<file path="config.mk">
export PLATFORM = ihp-sg13g2
export DESIGN_NAME = axi_llc_tag_sched_flat
export DESIGN_NICKNAME = d
export VERILOG_FILES = /design/src/rtl/axi_llc_pkg.sv /design/src/rtl/axi_llc_tag_sched_if.sv /design/src/rtl/axi_llc_tag_sched.sv /design/src/flat_wrapper.sv
export SDC_FILE = /design/constraint.sdc
export NUM_CORES = 1
export LEC_CHECK = 0
export ABC_AREA = 1
export ABC_CLOCK_PERIOD_IN_PS = 1400
export BUFFER_PORTS_ARGS = -buffer_cell sg13g2_buf_2
export CAP_MARGIN = 20
export CORE_ASPECT_RATIO = 1.25
export CORE_MARGIN = 20
export CORE_UTILIZATION = 40
export CTS_CLUSTER_DIAMETER = 40
export DETAILED_ROUTE_END_ITERATION = 12
export GPL_ROUTABILITY_DRIVEN = 0
export PLACE_DENSITY_LB_ADDON = 0.12
export RECOVER_POWER = 50
export SKIP_LAST_GASP = 1
export SYNTH_ARGS = -nofsm -noshare
export SYNTH_HDL_FRONTEND = slang
export SYNTH_SLANG_ARGS = --single-unit
export TNS_END_PERCENT = 20
</file>
<file path="constraint.sdc">
create_clock -name clk_i -period 1.4 [get_ports clk_i]
set_input_delay 0 -clock clk_i [delete_from_list [all_inputs] [get_ports clk_i]]
set_output_delay 0 -clock clk_i [all_outputs]
set_load 0.03 [all_outputs]
</file>
<file path="src/rtl/axi_llc_pkg.sv">
// Shared types for the LLC tag scheduler. The BIST states exist only when
// AXI_LLC_TAG_SCHED_BIST_EN is defined.
package axi_llc_pkg;

    typedef enum logic [1:0] {
        Bist   = 2'd0,
        Flush  = 2'd1,
        Lookup = 2'd2
    } tag_mode_t;

`ifdef AXI_LLC_TAG_SCHED_BIST_EN
    typedef enum logic [1:0] {
        BIST_REQ  = 2'd0,
        BIST_WAIT = 2'd1,
        IDLE      = 2'd2,
        FLUSH     = 2'd3
    } state_e;

    localparam state_e ResetState = BIST_REQ;
`else
    typedef enum logic [0:0] {
        IDLE  = 1'b0,
        FLUSH = 1'b1
    } state_e;

    localparam state_e ResetState = IDLE;
`endif

endpackage

</file>
<file path="src/rtl/axi_llc_tag_sched_if.sv">
// Lookup-request and tag-store-request buses of the tag scheduler.
// slave = scheduler side, master = lookup source / tag store side.
interface axi_llc_tag_sched_if #(
    parameter int unsigned NumWays  = 8,
    parameter int unsigned NumLines = 256,
    parameter int unsigned TagW     = 20
) ();
    import axi_llc_pkg::*;

    localparam int unsigned IndexW = $clog2(NumLines);

    logic              lkp_valid_i;
    logic              lkp_ready_o;
    logic [IndexW-1:0] lkp_index_i;
    logic [TagW-1:0]   lkp_tag_i;
    logic              lkp_dirty_i;

    logic               req_valid_o;
    logic               req_ready_i;
    tag_mode_t          req_mode_o;
    logic [IndexW-1:0]  req_index_o;
    logic [TagW-1:0]    req_tag_o;
    logic               req_dirty_o;
    logic [NumWays-1:0] req_indicator_o;

    modport slave (
        input  lkp_valid_i, lkp_index_i, lkp_tag_i, lkp_dirty_i, req_ready_i,
        output lkp_ready_o, req_valid_o, req_mode_o, req_index_o, req_tag_o,
        output req_dirty_o, req_indicator_o
    );

    modport master (
        output lkp_valid_i, lkp_index_i, lkp_tag_i, lkp_dirty_i, req_ready_i,
        input  lkp_ready_o, req_valid_o, req_mode_o, req_index_o, req_tag_o,
        input  req_dirty_o, req_indicator_o
    );

endinterface

</file>
<file path="src/rtl/axi_llc_tag_sched.sv">
// LLC tag-store scheduler: BIST kick-off, lookup forwarding and way flushing.
// BIST support is compiled in with AXI_LLC_TAG_SCHED_BIST_EN.
module axi_llc_tag_sched #(
    parameter int unsigned NumWays  = 8,
    parameter int unsigned NumLines = 256,
    parameter int unsigned TagW     = 20
) (
    input  logic               clk_i,
    input  logic               rst_i,
    input  logic [NumWays-1:0] spm_lock_i,
    input  logic [NumWays-1:0] flushed_i,
    input  logic               flush_valid_i,
    output logic               flush_ready_o,
    input  logic [NumWays-1:0] flush_ways_i,
    output logic               flush_done_o,
    input  logic               bist_valid_i,
    input  logic [NumWays-1:0] bist_res_i,
    output logic               bist_done_o,
    output logic [NumWays-1:0] bist_fail_o,
    output logic               busy_o,
    axi_llc_tag_sched_if.slave bus
);
    import axi_llc_pkg::*;

    localparam int unsigned       IndexW  = $clog2(NumLines);
    localparam logic [IndexW-1:0] LastIdx = IndexW'(NumLines - 1);

    state_e             state_q, state_d;
    logic               req_valid_q, req_valid_d;
    tag_mode_t          req_mode_q, req_mode_d;
    logic [IndexW-1:0]  req_index_q, req_index_d;
    logic [TagW-1:0]    req_tag_q, req_tag_d;
    logic               req_dirty_q, req_dirty_d;
    logic [NumWays-1:0] req_ind_q, req_ind_d;
    logic               flush_done_q, flush_done_d;
    logic [IndexW-1:0]  cnt_q, cnt_d;
    logic               all_issued_q, all_issued_d;
    logic [NumWays-1:0] mask_q, mask_d;
    logic               prio_q, prio_d;

    logic               held_hs, can_load, lkp_ready, flush_ready;
    logic               ld_lkp, ld_flush, ld_bist;
    logic [NumWays-1:0] flush_mask;

`ifdef AXI_LLC_TAG_SCHED_BIST_EN
    logic               bist_done_q, bist_done_d;
    logic [NumWays-1:0] bist_fail_q, bist_fail_d;
`endif

    assign held_hs    = req_valid_q & bus.req_ready_i;
    assign can_load   = ~req_valid_q | bus.req_ready_i;
    assign flush_mask = flush_ways_i & ~spm_lock_i;

    always_comb begin
        state_d      = state_q;
        req_valid_d  = req_valid_q & ~held_hs;
        req_mode_d   = req_mode_q;
        req_index_d  = req_index_q;
        req_tag_d    = req_tag_q;
        req_dirty_d  = req_dirty_q;
        req_ind_d    = req_ind_q;
        flush_done_d = 1'b0;
        cnt_d        = cnt_q;
        all_issued_d = all_issued_q;
        mask_d       = mask_q;
        prio_d       = prio_q;
        lkp_ready    = 1'b0;
        flush_ready  = 1'b0;
        ld_lkp       = 1'b0;
        ld_flush     = 1'b0;
        ld_bist      = 1'b0;
`ifdef AXI_LLC_TAG_SCHED_BIST_EN
        bist_done_d  = bist_done_q;
        bist_fail_d  = bist_fail_q;
`endif

        case (state_q)
`ifdef AXI_LLC_TAG_SCHED_BIST_EN
            BIST_REQ: begin
                if (!req_valid_q)          ld_bist = 1'b1;
                else if (bus.req_ready_i)  state_d = BIST_WAIT;
            end
            BIST_WAIT: begin
                if (bist_valid_i) begin
                    bist_fail_d = bist_res_i;
                    bist_done_d = 1'b1;
                    state_d     = IDLE;
                end
            end
`endif
            IDLE: begin
                flush_ready = 1'b1;
                if (flush_valid_i) begin
                    mask_d       = flush_mask;
                    cnt_d        = '0;
                    all_issued_d = 1'b0;
                    prio_d       = 1'b0;
                    if (flush_mask == '0) flush_done_d = 1'b1;
                    else                  state_d      = FLUSH;
                end else begin
                    lkp_ready = can_load;
                    ld_lkp    = can_load & bus.lkp_valid_i;
                end
            end
            FLUSH: begin
                if (held_hs && req_mode_q == Flush && req_index_q == LastIdx) begin
                    flush_done_d = 1'b1;
                    state_d      = IDLE;
                end
                // Lookups get a slot right after a flush slot, or freely once all indices are out.
                lkp_ready = can_load & (prio_q | all_issued_q);
                if (lkp_ready && bus.lkp_valid_i) begin
                    ld_lkp = 1'b1;
                    prio_d = 1'b0;
                end else if (can_load && !all_issued_q) begin
                    ld_flush = 1'b1;
                    prio_d   = 1'b1;
                    if (cnt_q == LastIdx) all_issued_d = 1'b1;
                    else                  cnt_d        = cnt_q + IndexW'(1);
                end
            end
            default: state_d = ResetState;
        endcase

        if (ld_lkp) begin
            req_valid_d = 1'b1;
            req_mode_d  = Lookup;
            req_index_d = bus.lkp_index_i;
            req_tag_d   = bus.lkp_tag_i;
            req_dirty_d = bus.lkp_dirty_i;
            req_ind_d   = ~(spm_lock_i | flushed_i);
        end else if (ld_flush) begin
            req_valid_d = 1'b1;
            req_mode_d  = Flush;
            req_index_d = cnt_q;
            req_tag_d   = '0;
            req_dirty_d = 1'b0;
            req_ind_d   = mask_q;
        end else if (ld_bist) begin
            req_valid_d = 1'b1;
            req_mode_d  = Bist;
            req_index_d = '0;
            req_tag_d   = '0;
            req_dirty_d = 1'b0;
            req_ind_d   = '1;
        end
    end

    always_ff @(posedge clk_i) begin
        if (rst_i) begin
            state_q      <= ResetState;
            req_valid_q  <= 1'b0;
            req_mode_q   <= Lookup;
            req_index_q  <= '0;
            req_tag_q    <= '0;
            req_dirty_q  <= 1'b0;
            req_ind_q    <= '0;
            flush_done_q <= 1'b0;
            cnt_q        <= '0;
            all_issued_q <= 1'b0;
            mask_q       <= '0;
            prio_q       <= 1'b0;
        end else begin
            state_q      <= state_d;
            req_valid_q  <= req_valid_d;
            req_mode_q   <= req_mode_d;
            req_index_q  <= req_index_d;
            req_tag_q    <= req_tag_d;
            req_dirty_q  <= req_dirty_d;
            req_ind_q    <= req_ind_d;
            flush_done_q <= flush_done_d;
            cnt_q        <= cnt_d;
            all_issued_q <= all_issued_d;
            mask_q       <= mask_d;
            prio_q       <= prio_d;
        end
    end

`ifdef AXI_LLC_TAG_SCHED_BIST_EN
    always_ff @(posedge clk_i) begin
        if (rst_i) begin
            bist_done_q <= 1'b0;
            bist_fail_q <= '0;
        end else begin
            bist_done_q <= bist_done_d;
            bist_fail_q <= bist_fail_d;
        end
    end

    assign bist_done_o = bist_done_q;
    assign bist_fail_o = bist_fail_q;
`else
    logic unused_bist;
    assign unused_bist = ^{bist_valid_i, bist_res_i};
    assign bist_done_o = 1'b1;
    assign bist_fail_o = '0;
`endif

    assign bus.lkp_ready_o     = lkp_ready;
    assign bus.req_valid_o     = req_valid_q;
    assign bus.req_mode_o      = req_mode_q;
    assign bus.req_index_o     = req_index_q;
    assign bus.req_tag_o       = req_tag_q;
    assign bus.req_dirty_o     = req_dirty_q;
    assign bus.req_indicator_o = req_ind_q;
    assign flush_ready_o       = flush_ready;
    assign flush_done_o        = flush_done_q;
    assign busy_o              = (state_q != IDLE) | req_valid_q;

endmodule

</file>
<file path="src/flat_wrapper.sv">
// flat-port wrapper written by rule: the top's interface ports become plain ports
module axi_llc_tag_sched_flat import axi_llc_pkg::*;
#(
    parameter int unsigned NumWays  = 8,
    parameter int unsigned NumLines = 256,
    parameter int unsigned TagW     = 20
)
  (clk_i, rst_i, spm_lock_i, flushed_i, flush_valid_i, flush_ready_o, flush_ways_i, flush_done_o, bist_valid_i, bist_res_i, bist_done_o, bist_fail_o, busy_o, bus_lkp_valid_i, bus_lkp_index_i, bus_lkp_tag_i, bus_lkp_dirty_i, bus_req_ready_i, bus_lkp_ready_o, bus_req_valid_o, bus_req_mode_o, bus_req_index_o, bus_req_tag_o, bus_req_dirty_o, bus_req_indicator_o);
  axi_llc_tag_sched_if #(.NumWays(NumWays), .NumLines(NumLines), .TagW(TagW)) bus_i ();
  input  logic clk_i;
  input  logic rst_i;
  input  logic [NumWays-1:0] spm_lock_i;
  input  logic [NumWays-1:0] flushed_i;
  input  logic flush_valid_i;
  output logic flush_ready_o;
  input  logic [NumWays-1:0] flush_ways_i;
  output logic flush_done_o;
  input  logic bist_valid_i;
  input  logic [NumWays-1:0] bist_res_i;
  output logic bist_done_o;
  output logic [NumWays-1:0] bist_fail_o;
  output logic busy_o;
  input wire logic [$bits(bus_i.lkp_valid_i)-1:0] bus_lkp_valid_i;
  input wire logic [$bits(bus_i.lkp_index_i)-1:0] bus_lkp_index_i;
  input wire logic [$bits(bus_i.lkp_tag_i)-1:0] bus_lkp_tag_i;
  input wire logic [$bits(bus_i.lkp_dirty_i)-1:0] bus_lkp_dirty_i;
  input wire logic [$bits(bus_i.req_ready_i)-1:0] bus_req_ready_i;
  output wire logic [$bits(bus_i.lkp_ready_o)-1:0] bus_lkp_ready_o;
  output wire logic [$bits(bus_i.req_valid_o)-1:0] bus_req_valid_o;
  output wire logic [$bits(bus_i.req_mode_o)-1:0] bus_req_mode_o;
  output wire logic [$bits(bus_i.req_index_o)-1:0] bus_req_index_o;
  output wire logic [$bits(bus_i.req_tag_o)-1:0] bus_req_tag_o;
  output wire logic [$bits(bus_i.req_dirty_o)-1:0] bus_req_dirty_o;
  output wire logic [$bits(bus_i.req_indicator_o)-1:0] bus_req_indicator_o;
  assign bus_i.lkp_valid_i = bus_lkp_valid_i;
  assign bus_i.lkp_index_i = bus_lkp_index_i;
  assign bus_i.lkp_tag_i = bus_lkp_tag_i;
  assign bus_i.lkp_dirty_i = bus_lkp_dirty_i;
  assign bus_i.req_ready_i = bus_req_ready_i;
  assign bus_lkp_ready_o = bus_i.lkp_ready_o;
  assign bus_req_valid_o = bus_i.req_valid_o;
  assign bus_req_mode_o = bus_i.req_mode_o;
  assign bus_req_index_o = bus_i.req_index_o;
  assign bus_req_tag_o = bus_i.req_tag_o;
  assign bus_req_dirty_o = bus_i.req_dirty_o;
  assign bus_req_indicator_o = bus_i.req_indicator_o;
  axi_llc_tag_sched #(.NumWays(NumWays), .NumLines(NumLines), .TagW(TagW)) u_core (.clk_i(clk_i), .rst_i(rst_i), .spm_lock_i(spm_lock_i), .flushed_i(flushed_i), .flush_valid_i(flush_valid_i), .flush_ready_o(flush_ready_o), .flush_ways_i(flush_ways_i), .flush_done_o(flush_done_o), .bist_valid_i(bist_valid_i), .bist_res_i(bist_res_i), .bist_done_o(bist_done_o), .bist_fail_o(bist_fail_o), .busy_o(busy_o), .bus(bus_i));
endmodule
</file>
Word-level counts from Yosys, hierarchy flattened. Index checks and enable logic that the tools add are counted.

Output and inout port bits: 53. Input port bits: 67. Flip-flop bits (word level): 60. Word-level logic and storage cells: 88.

Add/sub/neg operators: 1. Equal/unequal tests: 9. Muxes and demuxes: 40. Reductions and logical operators: 12. Bitwise gates (word level): 14.

Operator list (count): $mux 8 (8); $mux 20 (2); $mux 1 (23); $eq 8x8->1 const B (2); $not 8->8 (2); $pmux 8 s2 (1); $pmux 1 s2 (6); $ne 2x2->1 const B (5); $add 8x1->8 const B (1); $and 8x8->8 (1); $logic_not 8->1 (1); $or 8x8->8 (1); $reduce_and 4->1 (2); $and 1x1->1 (4); $logic_and 1x1->1 (4); $reduce_and 2->1 (2); $ne 3x3->1 const B (1); $not 1->1 (3); $or 1x1->1 (3); $eq 2x1->1 const B (1); $reduce_bool 2->1 (1); $reduce_or 2->1 (1); $logic_not 1->1 (1).

Longest topological paths before layout. Gate-level depths: netlist of the first run.

Word-level depth: 8. Mapped depth: 10. Depth with buffers taken out: 10.

Least setup slack after synthesis of the first run. OpenSTA, ideal clock, no wires.

Kind: register to register. Start: register u_core.state_q. End: register u_core.req_index_q[5], in the netlist u_core.bus.req_index_o[5]. Library setup time: 126 ps. Cell stages (with the launch flop): 8. Clock period less this slack: 1115 ps. Arrival time: 988 ps. Path buffers: 1. Setup slack: 285 ps. Data required time: 1274 ps. Cell sequence: dfrbpq_1 > inv_1 > o21ai_1 > nand2_1 > inv_1 > buf_1 > a22oi_1 > a21oi_1.

Longest elaborated chain between the ends: 3. Elaborated cells on any way between the ends: 5. Classes of those cells: 3 x mux; 1 x bitwise; 1 x reduce/logical.

Ends and longest elaborated chain: start, declared (RTL line axi_llc_tag_sched.sv:28) `state_e state_q, state_d;`; start signal, assigned (RTL line axi_llc_tag_sched.sv:151) `state_q <= ResetState;`; start signal, assigned (RTL line axi_llc_tag_sched.sv:164) `state_q <= state_d;`; $not 1->1 (no source line); $pmux 1 s2 (RTL line axi_llc_tag_sched.sv:77) `case (state_q)`; $mux 8 or $reduce_bool 2->1 (tied branches); end signal, assigned (RTL line axi_llc_tag_sched.sv:167) `req_index_q <= req_index_d;`; end, declared (RTL line axi_llc_tag_sched.sv:31) `logic [IndexW-1:0] req_index_q, req_index_d;`.

Several ways; a longest one is shown, not always the timed one. A chain may end at the register's enable or synchronous reset.

Final worst setup path of the first run.
Start: register u_core.req_valid_q, in the netlist u_core.bus.req_valid_o. End: register u_core.req_ind_q[7], in the netlist u_core.bus.req_indicator_o[7].

Longest elaborated chain between the ends: 7. Elaborated cells on any way between the ends: 14. Classes of those cells: 7 x mux; 4 x bitwise; 3 x reduce/logical.

Ends and longest elaborated chain: start, declared (RTL line axi_llc_tag_sched.sv:29) `logic req_valid_q, req_valid_d;`; start signal, assigned (RTL line axi_llc_tag_sched.sv:165) `req_valid_q <= req_valid_d;`; $not 1->1 (*) (RTL line axi_llc_tag_sched.sv:51) `assign can_load = ~req_valid_q | bus.req_ready_i;`; $or 1x1->1 (*) (RTL line axi_llc_tag_sched.sv:51); $and 1x1->1 or $logic_and 1x1->1 (tied branches) (RTL line axi_llc_tag_sched.sv:111, axi_llc_tag_sched.sv:115); $logic_and 1x1->1 or $mux 1 (tied branches) (RTL line axi_llc_tag_sched.sv:112, axi_llc_tag_sched.sv:115); $mux 1 (RTL line axi_llc_tag_sched.sv:112) `if (lkp_ready && bus.lkp_valid_i) begin`; $pmux 1 s2 or $mux 1 (tied branches) (RTL line axi_llc_tag_sched.sv:77); $mux 8 or $reduce_bool 2->1 (tied branches); end signal, assigned (RTL line axi_llc_tag_sched.sv:170) `req_ind_q <= req_ind_d;`; end, declared (RTL line axi_llc_tag_sched.sv:34) `logic [NumWays-1:0] req_ind_q, req_ind_d;`.

Every way passes the cells marked *; elsewhere a longest branch is shown, timed or not.

==> flow_metrics.env, run 1 <==
export IMPL_path_class="flip-flop to flip-flop"
export IMPL_grt_max_degree=17
export IMPL_die_h_um=167
export IMPL_ys_ff_latch=60
export IMPL_synthCells=318
export IMPL_clk_latency_ns=0.33
export IMPL_synth_area_sq_mm=0.00515
export IMPL_critPathTopFamily="simple AND/OR/NAND/NOR gates"
export IMPL_cts_sinks=60
export IMPL_antenna_cells=0
export IMPL_tightest_slew_ns=0.191
export IMPL_cap_violations=0
export IMPL_violations="max-fanout violations"
export IMPL_worst_path_buf_inv=2
export IMPL_portBuffers=101
export IMPL_drt_initial_drc_count=168
export IMPL_mostFrequentLayoutCells="buf_1 (75), dlygate4sd3_1 (63), tiehi (61)"
export IMPL_layout_min_cycle_time_ns=1.28
export IMPL_slew_headroom_pct=92.4
export IMPL_finalCritPeriodShare_pct=91.5
export IMPL_initial_utilization_pct=42.0
export IMPL_cts_tree="built"
export IMPL_coreArea_sq_mm=0.0123
export IMPL_tap_cells=0
export IMPL_postSynthAreaPerCell_sq_um=16.2
export IMPL_fin_tns_setup_ns=0
export IMPL_synthSimpleGateAreaFrac_pct=19.5
export IMPL_maxSlewViolCount=0
export IMPL_crit_top_cell="nor2_1"
export IMPL_vias_per_cell=5.01
export IMPL_cts_max_level=4
export IMPL_layout_nets=646
export IMPL_hold_path_class="primary input to flip-flop"
export IMPL_crit_slowest_cell="dlygate4sd3_1"
export IMPL_synth_xor_area_share_pct=0
export IMPL_drc=0
export IMPL_drt_wl_total_um=13000
export IMPL_antenna_found_initial=0
export IMPL_rsz0062_at_grt="false"
export IMPL_crit_arrival_ns=1.49
export IMPL_grt_pass1_vias=2949
export IMPL_vias=2910
export IMPL_clk_pin_slew_ns=0.03
export IMPL_fmax_mhz=781
export IMPL_numCtsBuffers=17
export IMPL_area_delta_synth_final_pct=54.8
export IMPL_yosys_warnings=1
export IMPL_drtPass1Iterations=4
export IMPL_fp_row_count=32
export IMPL_synth_compound_area_share_pct=15.8
export IMPL_io_pins=120
export IMPL_root_buffer="buf_4"
export IMPL_avgRoutedWirePerCell_um=22.3
export IMPL_finish_utilization_pct=65.0
export IMPL_synth_area_leaders="dfrbpq_1 (57%), a22oi_1 (7.6%), nor2_1 (6.5%)"
export IMPL_ir_worst_vdd_uv=7790
export IMPL_endpoint_kind="flip-flop"
export IMPL_fill_cells=645
export IMPL_drv_fanout=1
export IMPL_synth_comb_area_leader="simple AND/OR/NAND/NOR gates"
export IMPL_crit_path_cell_trace="inv_1, nor2_1, nor2_1, nand3_1, nor3_1, dlygate4sd3_1, a221oi_1, nor2_1"
export IMPL_ys_types=25
export IMPL_r2r_start="u_core.bus.req_valid_o"
export IMPL_overflow=0
export IMPL_crit_required_ns=1.61
export IMPL_hpwl_um=9400
export IMPL_grt_first_pass_wirelength_um=19900
export IMPL_hp_start="flush_ways_i[3]"
export IMPL_crit_path_start_kind="flip-flop"
export IMPL_die_area_sq_mm=0.0236
export IMPL_synth_top_area_share_pct=57.1
export IMPL_layout_commonest_cell="buf_1"
export IMPL_status="finished with violations"
export IMPL_cp_startpoint="u_core.bus.req_valid_o"
export IMPL_hold_viol=0
export IMPL_path_max_fanout=3
export IMPL_synth_top_cell_by_area="dfrbpq_1"
export IMPL_drive_gt1_share_pct=14.6
export IMPL_critPathMaxStageDelay_ns=0.40
export IMPL_power_density_mw_per_mm2=558
export IMPL_setup_viol=0
export IMPL_ys_seq_area_share_pct=57.1
export IMPL_skew_ns=0.00309
export IMPL_p_leak_uw=0.317
export IMPL_ant_nets=0
export IMPL_clockBufferDepth=2
export IMPL_fp_dieW_um=141
export IMPL_track_usage_pct=7.66
export IMPL_synth_mux_area_share_pct=0
## report_power, final
group          switching [uW]  internal, uW
Clock                     488           868
Sequential               42.1          2450
Combinational             338           263
Total                     868          3580
## tightest hold or removal path, stage by stage
cell and delay (ns):
buf_2 0.05, nor2b_1 0.12, nor4_1 0.06, and2_1 0.09, nand2_1 0.04, a21oi_1 0.05
## stage by stage
stage | cells | hold WS [ns] | area, sq um | power, uW | setup WS, ns
2_1_floorplan | 385 | 0.105 | 5630 | 2820 | 0.285
3_3_place_gp | 496 | 0.194 | 6590 | 3010 | 0.128
3_5_place_dp | 496 | 0.198 | 6590 | 3010 | 0.109
4_1_cts | 580 | 0.116 | 8040 | 4490 | 0.0274
5_1_grt | 581 | 0.154 | 7970 | 4620 | 0.00248
6_report | 581 | 0.127 | 7970 | 4450 | 0.119
## cells by family (layout without fill, tap and decap cells)
kind of cell	count (synthesis)	count (layout)
AOI/OAI and AO/OA	82	82
buffers and inverters	50	246
DFF	60	60
other	2	69
and+or+nand+nor	124	124
## Yosys cell counts (all sizes together)
library cell  number
a22oi             36
inv               24
nand4              3
and2               3
nor2b              9
nand2b             3
a221oi             1
a21oi             35
tielo              1
nor3               7
buf               26
dfrbpq            60
nor2              46
nand3             12
tiehi              1
and4               1
o21ai             10
nor4               2
nand2             38
## registers in the layout, indices dropped and copies added (netlist names)
name                        count
u_core.all_issued_q             1
u_core.bus.req_dirty_o          1
u_core.bus.req_index_o          8
u_core.bus.req_indicator_o      8
u_core.bus.req_mode_o           2
u_core.bus.req_tag_o           20
u_core.bus.req_valid_o          1
u_core.cnt_q                    8
u_core.flush_done_o             1
u_core.mask_q                   8
u_core.prio_q                   1
u_core.state_q                  1
## area by class of cell
type / count / area (sq um) / share of cell area [%]
Tie cell: 69 / 501 / 6.29
Multi-Input combinational cell: 206 / 1820 / 22.8
Timing Repair Buffer: 201 / 2160 / 27.1
Clock buffer: 17 / 392 / 4.92
Clock inverter: 4 / 21.8 / 0.273
Sequential cell: 60 / 2940 / 36.9
Inverter: 24 / 132 / 1.66
## what timing repair did
action	CTS	global route
endpoints found under the hold margin	55	0
gates resized for setup	0	1
setup endpoints to repair	0	8
hold buffers	63	0
setup buffers	0	1
## worst paths after layout
path,endpoint,slack (ns),depth (start not counted)
worst max-delay path,u_core.bus.req_indicator_o[7],0.12,8
worst min-delay path,u_core.flush_done_o,0.13,6
worst max register to register,u_core.bus.req_indicator_o[7],0.12,8
worst min register to register,u_core.mask_q[4],0.29,2
## routing by layer
| layer | global-route usage (%) | vias up | routed length (um) | part of all wire [%] |
|---|---|---|---|---|
| Metal5 | 0 | - | 0 | 0 |
| Metal4 | 0 | 0 | 398 | 3.1 |
| Metal1 | - | 1581 | - | - |
| Metal2 | 20.5 | 1258 | 7200 | 56 |
| Metal3 | 11.1 | 71 | 5360 | 41 |
Note: power is estimated with default switching activity, not from simulation.
==> run 2, diff against run 1 <==
Settings changed: ABC_CLOCK_PERIOD_IN_PS 1400 to 1000, BUFFER_PORTS_ARGS -buffer_cell sg13g2_buf_2 to -buffer_cell sg13g2_buf_4.
Clock period 1.4 ns to 1 ns, I/O delays scaled along.
==> run 2 against run 1 <==
Net effect: clock-buffer cell count increased by 10; non-clock buffer count increased by 39; highest routed layer unchanged; the run ends with max-fanout violations, negative setup slack unresolved; combinational power increased by 95%; routed wire length increased by 12%; global-route usage increased by 0.90 points; critical path depth increased by 1; hold slack got worse by 0.10 ns; die area unchanged.
==> flow_metrics.env, run 2 (same netlist as run 1, synthesis figures left out) <==
export IMPL_status="finished with violations"
export IMPL_violations="max-fanout violations, negative setup slack"
export IMPL_layout_nets=685
export IMPL_drt_initial_drc_count=185
export IMPL_hold_path_class="primary input to flip-flop"
export IMPL_path_class="flip-flop to flip-flop"
export IMPL_p_switching_uw=1340
export IMPL_cp_startpoint="u_core.cnt_q[2]"
export IMPL_track_usage_pct=8.56
export IMPL_internal_power_uw=5370
export IMPL_grt_first_pass_wirelength_um=22100
export IMPL_vias_per_cell=5.00
export IMPL_grt_pass1_vias=3213
export IMPL_cts_max_level=4
export IMPL_fmax_mhz=888
export IMPL_io_pins=120
export IMPL_seqPwrFrac_pct=51.9
export IMPL_fp_dieW_um=141
export IMPL_tightest_slew_ns=0.191
export IMPL_root_buffer="buf_4"
export IMPL_largest_reg_flops=20
export IMPL_ant_nets=0
export IMPL_portBuffers=101
export IMPL_crit_path_start_kind="flip-flop"
export IMPL_tap_cells=0
export IMPL_area_delta_synth_final_pct=78.7
export IMPL_clkPwrFrac_pct=30.7
export IMPL_mostFrequentLayoutCells="buf_4 (85), buf_1 (83), dlygate4sd3_1 (64)"
export IMPL_drtPass1Iterations=4
export IMPL_clk_pin_slew_ns=0.03
export IMPL_hp_start="bus_req_ready_i"
export IMPL_dpl_cell_count=515
export IMPL_hpwl_um=10300
export IMPL_cts_sinks=60
export IMPL_finalCritPeriodShare_pct=113
export IMPL_crit_required_ns=1.21
export IMPL_worst_path_buf_inv=2
export IMPL_fp_row_count=32
export IMPL_r2r_start="u_core.cnt_q[2]"
export IMPL_die_h_um=167
export IMPL_p_comb_share_pct=17.4
export IMPL_clockBufferDepth=2
export IMPL_layout_commonest_cell="buf_4"
export IMPL_crit_arrival_ns=1.33
export IMPL_p_sw_share_pct=20.0
export IMPL_layout_setup_ws_ns=-0.126
export IMPL_numCtsBuffers=17
export IMPL_crit_path_cell_trace="nand3_1, nor3_2, buf_2, nand2_1, inv_1, nor2_1, nor3_1, nand2_2, a21oi_2"
export IMPL_setup_viol=49
export IMPL_path_max_fanout=3
export IMPL_ir_worst_vdd_uv=6490
export IMPL_antenna_cells=0
export IMPL_power_density_mw_per_mm2=730
export IMPL_final_cells=630
export IMPL_grt_max_degree=17
export IMPL_critPathMaxStageDelay_ns=0.18
export IMPL_drive_gt1_share_pct=23.3
export IMPL_cap_violations=0
export IMPL_hold_viol=0
export IMPL_p_leak_uw=0.275
export IMPL_crit_slowest_cell="dfrbpq_1"
export IMPL_vias=3150
export IMPL_slew_headroom_pct=92.4
export IMPL_layout_min_cycle_time_ns=1.13
export IMPL_rsz0062_at_grt="true"
export IMPL_endpoint_kind="flip-flop"
export IMPL_drt_wl_total_um=14500
export IMPL_die_area_sq_mm=0.0236
export IMPL_drc=0
export IMPL_maxSlewViolCount=0
export IMPL_r2r_slack_ns=-0.13
export IMPL_pre_cts_ws_ns=-0.112
export IMPL_initial_utilization_pct=42.0
export IMPL_coreArea_sq_mm=0.0123
export IMPL_critPathTopFamily="simple AND/OR/NAND/NOR gates"
export IMPL_overflow=0
export IMPL_clk_latency_ns=0.33
export IMPL_antenna_found_initial=0
export IMPL_hold_slack_ns=0.0266
export IMPL_drv_fanout=1
export IMPL_avgRoutedWirePerCell_um=23.0
export IMPL_cts_tree="built"
export IMPL_skew_ns=0.00263
==> run 2: through the flow <==
stage	total power, uW	utilization (%)	TNS (ns)	instance area, sq um
after floorplan	3960	-	-0.324	5660
after global placement	4390	60.7	-0.851	7440
after detailed placement	4410	60.7	-3.00	7440
after CTS	6690	74.5	-0.957	9130
after global routing	6970	75.0	-7.11	9190
final	6710	75.0	-2.56	9190
==> run 2: layout make-up <==
cell class / count / area, sq um
clock buffer: 27 / 464
clock inverter: 4 / 21.8
fill: 546 / 3060
inverter: 24 / 154
multi-input combinational: 206 / 1890
sequential: 60 / 2940
tie: 69 / 501
timing repair buffer: 240 / 3220
==> run 2: power by group through the flow <==
stage / Sequential, uW / Clock, uW / Combinational, uW
2_1_floorplan: 3590 / 0 / 370
3_3_place_gp: 3510 / 0 / 883
3_5_place_dp: 3520 / 0 / 897
4_1_cts: 3480 / 2100 / 1100
5_1_grt: 3490 / 2220 / 1260
6_report: 3480 / 2060 / 1170
==> run 2: worst paths after layout <==
check                                            to  depth (start not counted)
worst max-delay path                u_core.cnt_q[6]                          9
worst min-delay path            u_core.flush_done_o                          5
worst max register to register      u_core.cnt_q[6]                          9
worst min register to register     u_core.mask_q[6]                          2
==> run 2: timing repair <==
| action | in CTS | in global routing |
|---|---|---|
| hold buffers | 64 | 0 |
| gates resized for setup | 15 | 19 |
| setup buffers | 10 | 11 |
| endpoints found under the setup margin | 49 | 59 |
| endpoints found under the hold margin | 52 | 0 |
| cloned | 0 | 0 |
| pin swaps | 9 | 10 |
==> run 2: layer usage <==
metal / routed length (um) / GRT usage [%] / up-vias
Metal5: 0 / 0 / -
Metal4: 653 / 0.348 / 0
Metal3: 5960 / 12.2 / 110
Metal2: 7900 / 22.9 / 1369
Metal1: - / - / 1671
==> run 2: worst reg2reg max path, delay by kind of cell (launching register included) <==
kind / cells / stage delay, ns
flops: 1 / 0.18
compound gates: 1 / 0.07
simple gates: 6 / 0.58
buf+inv: 2 / 0.17
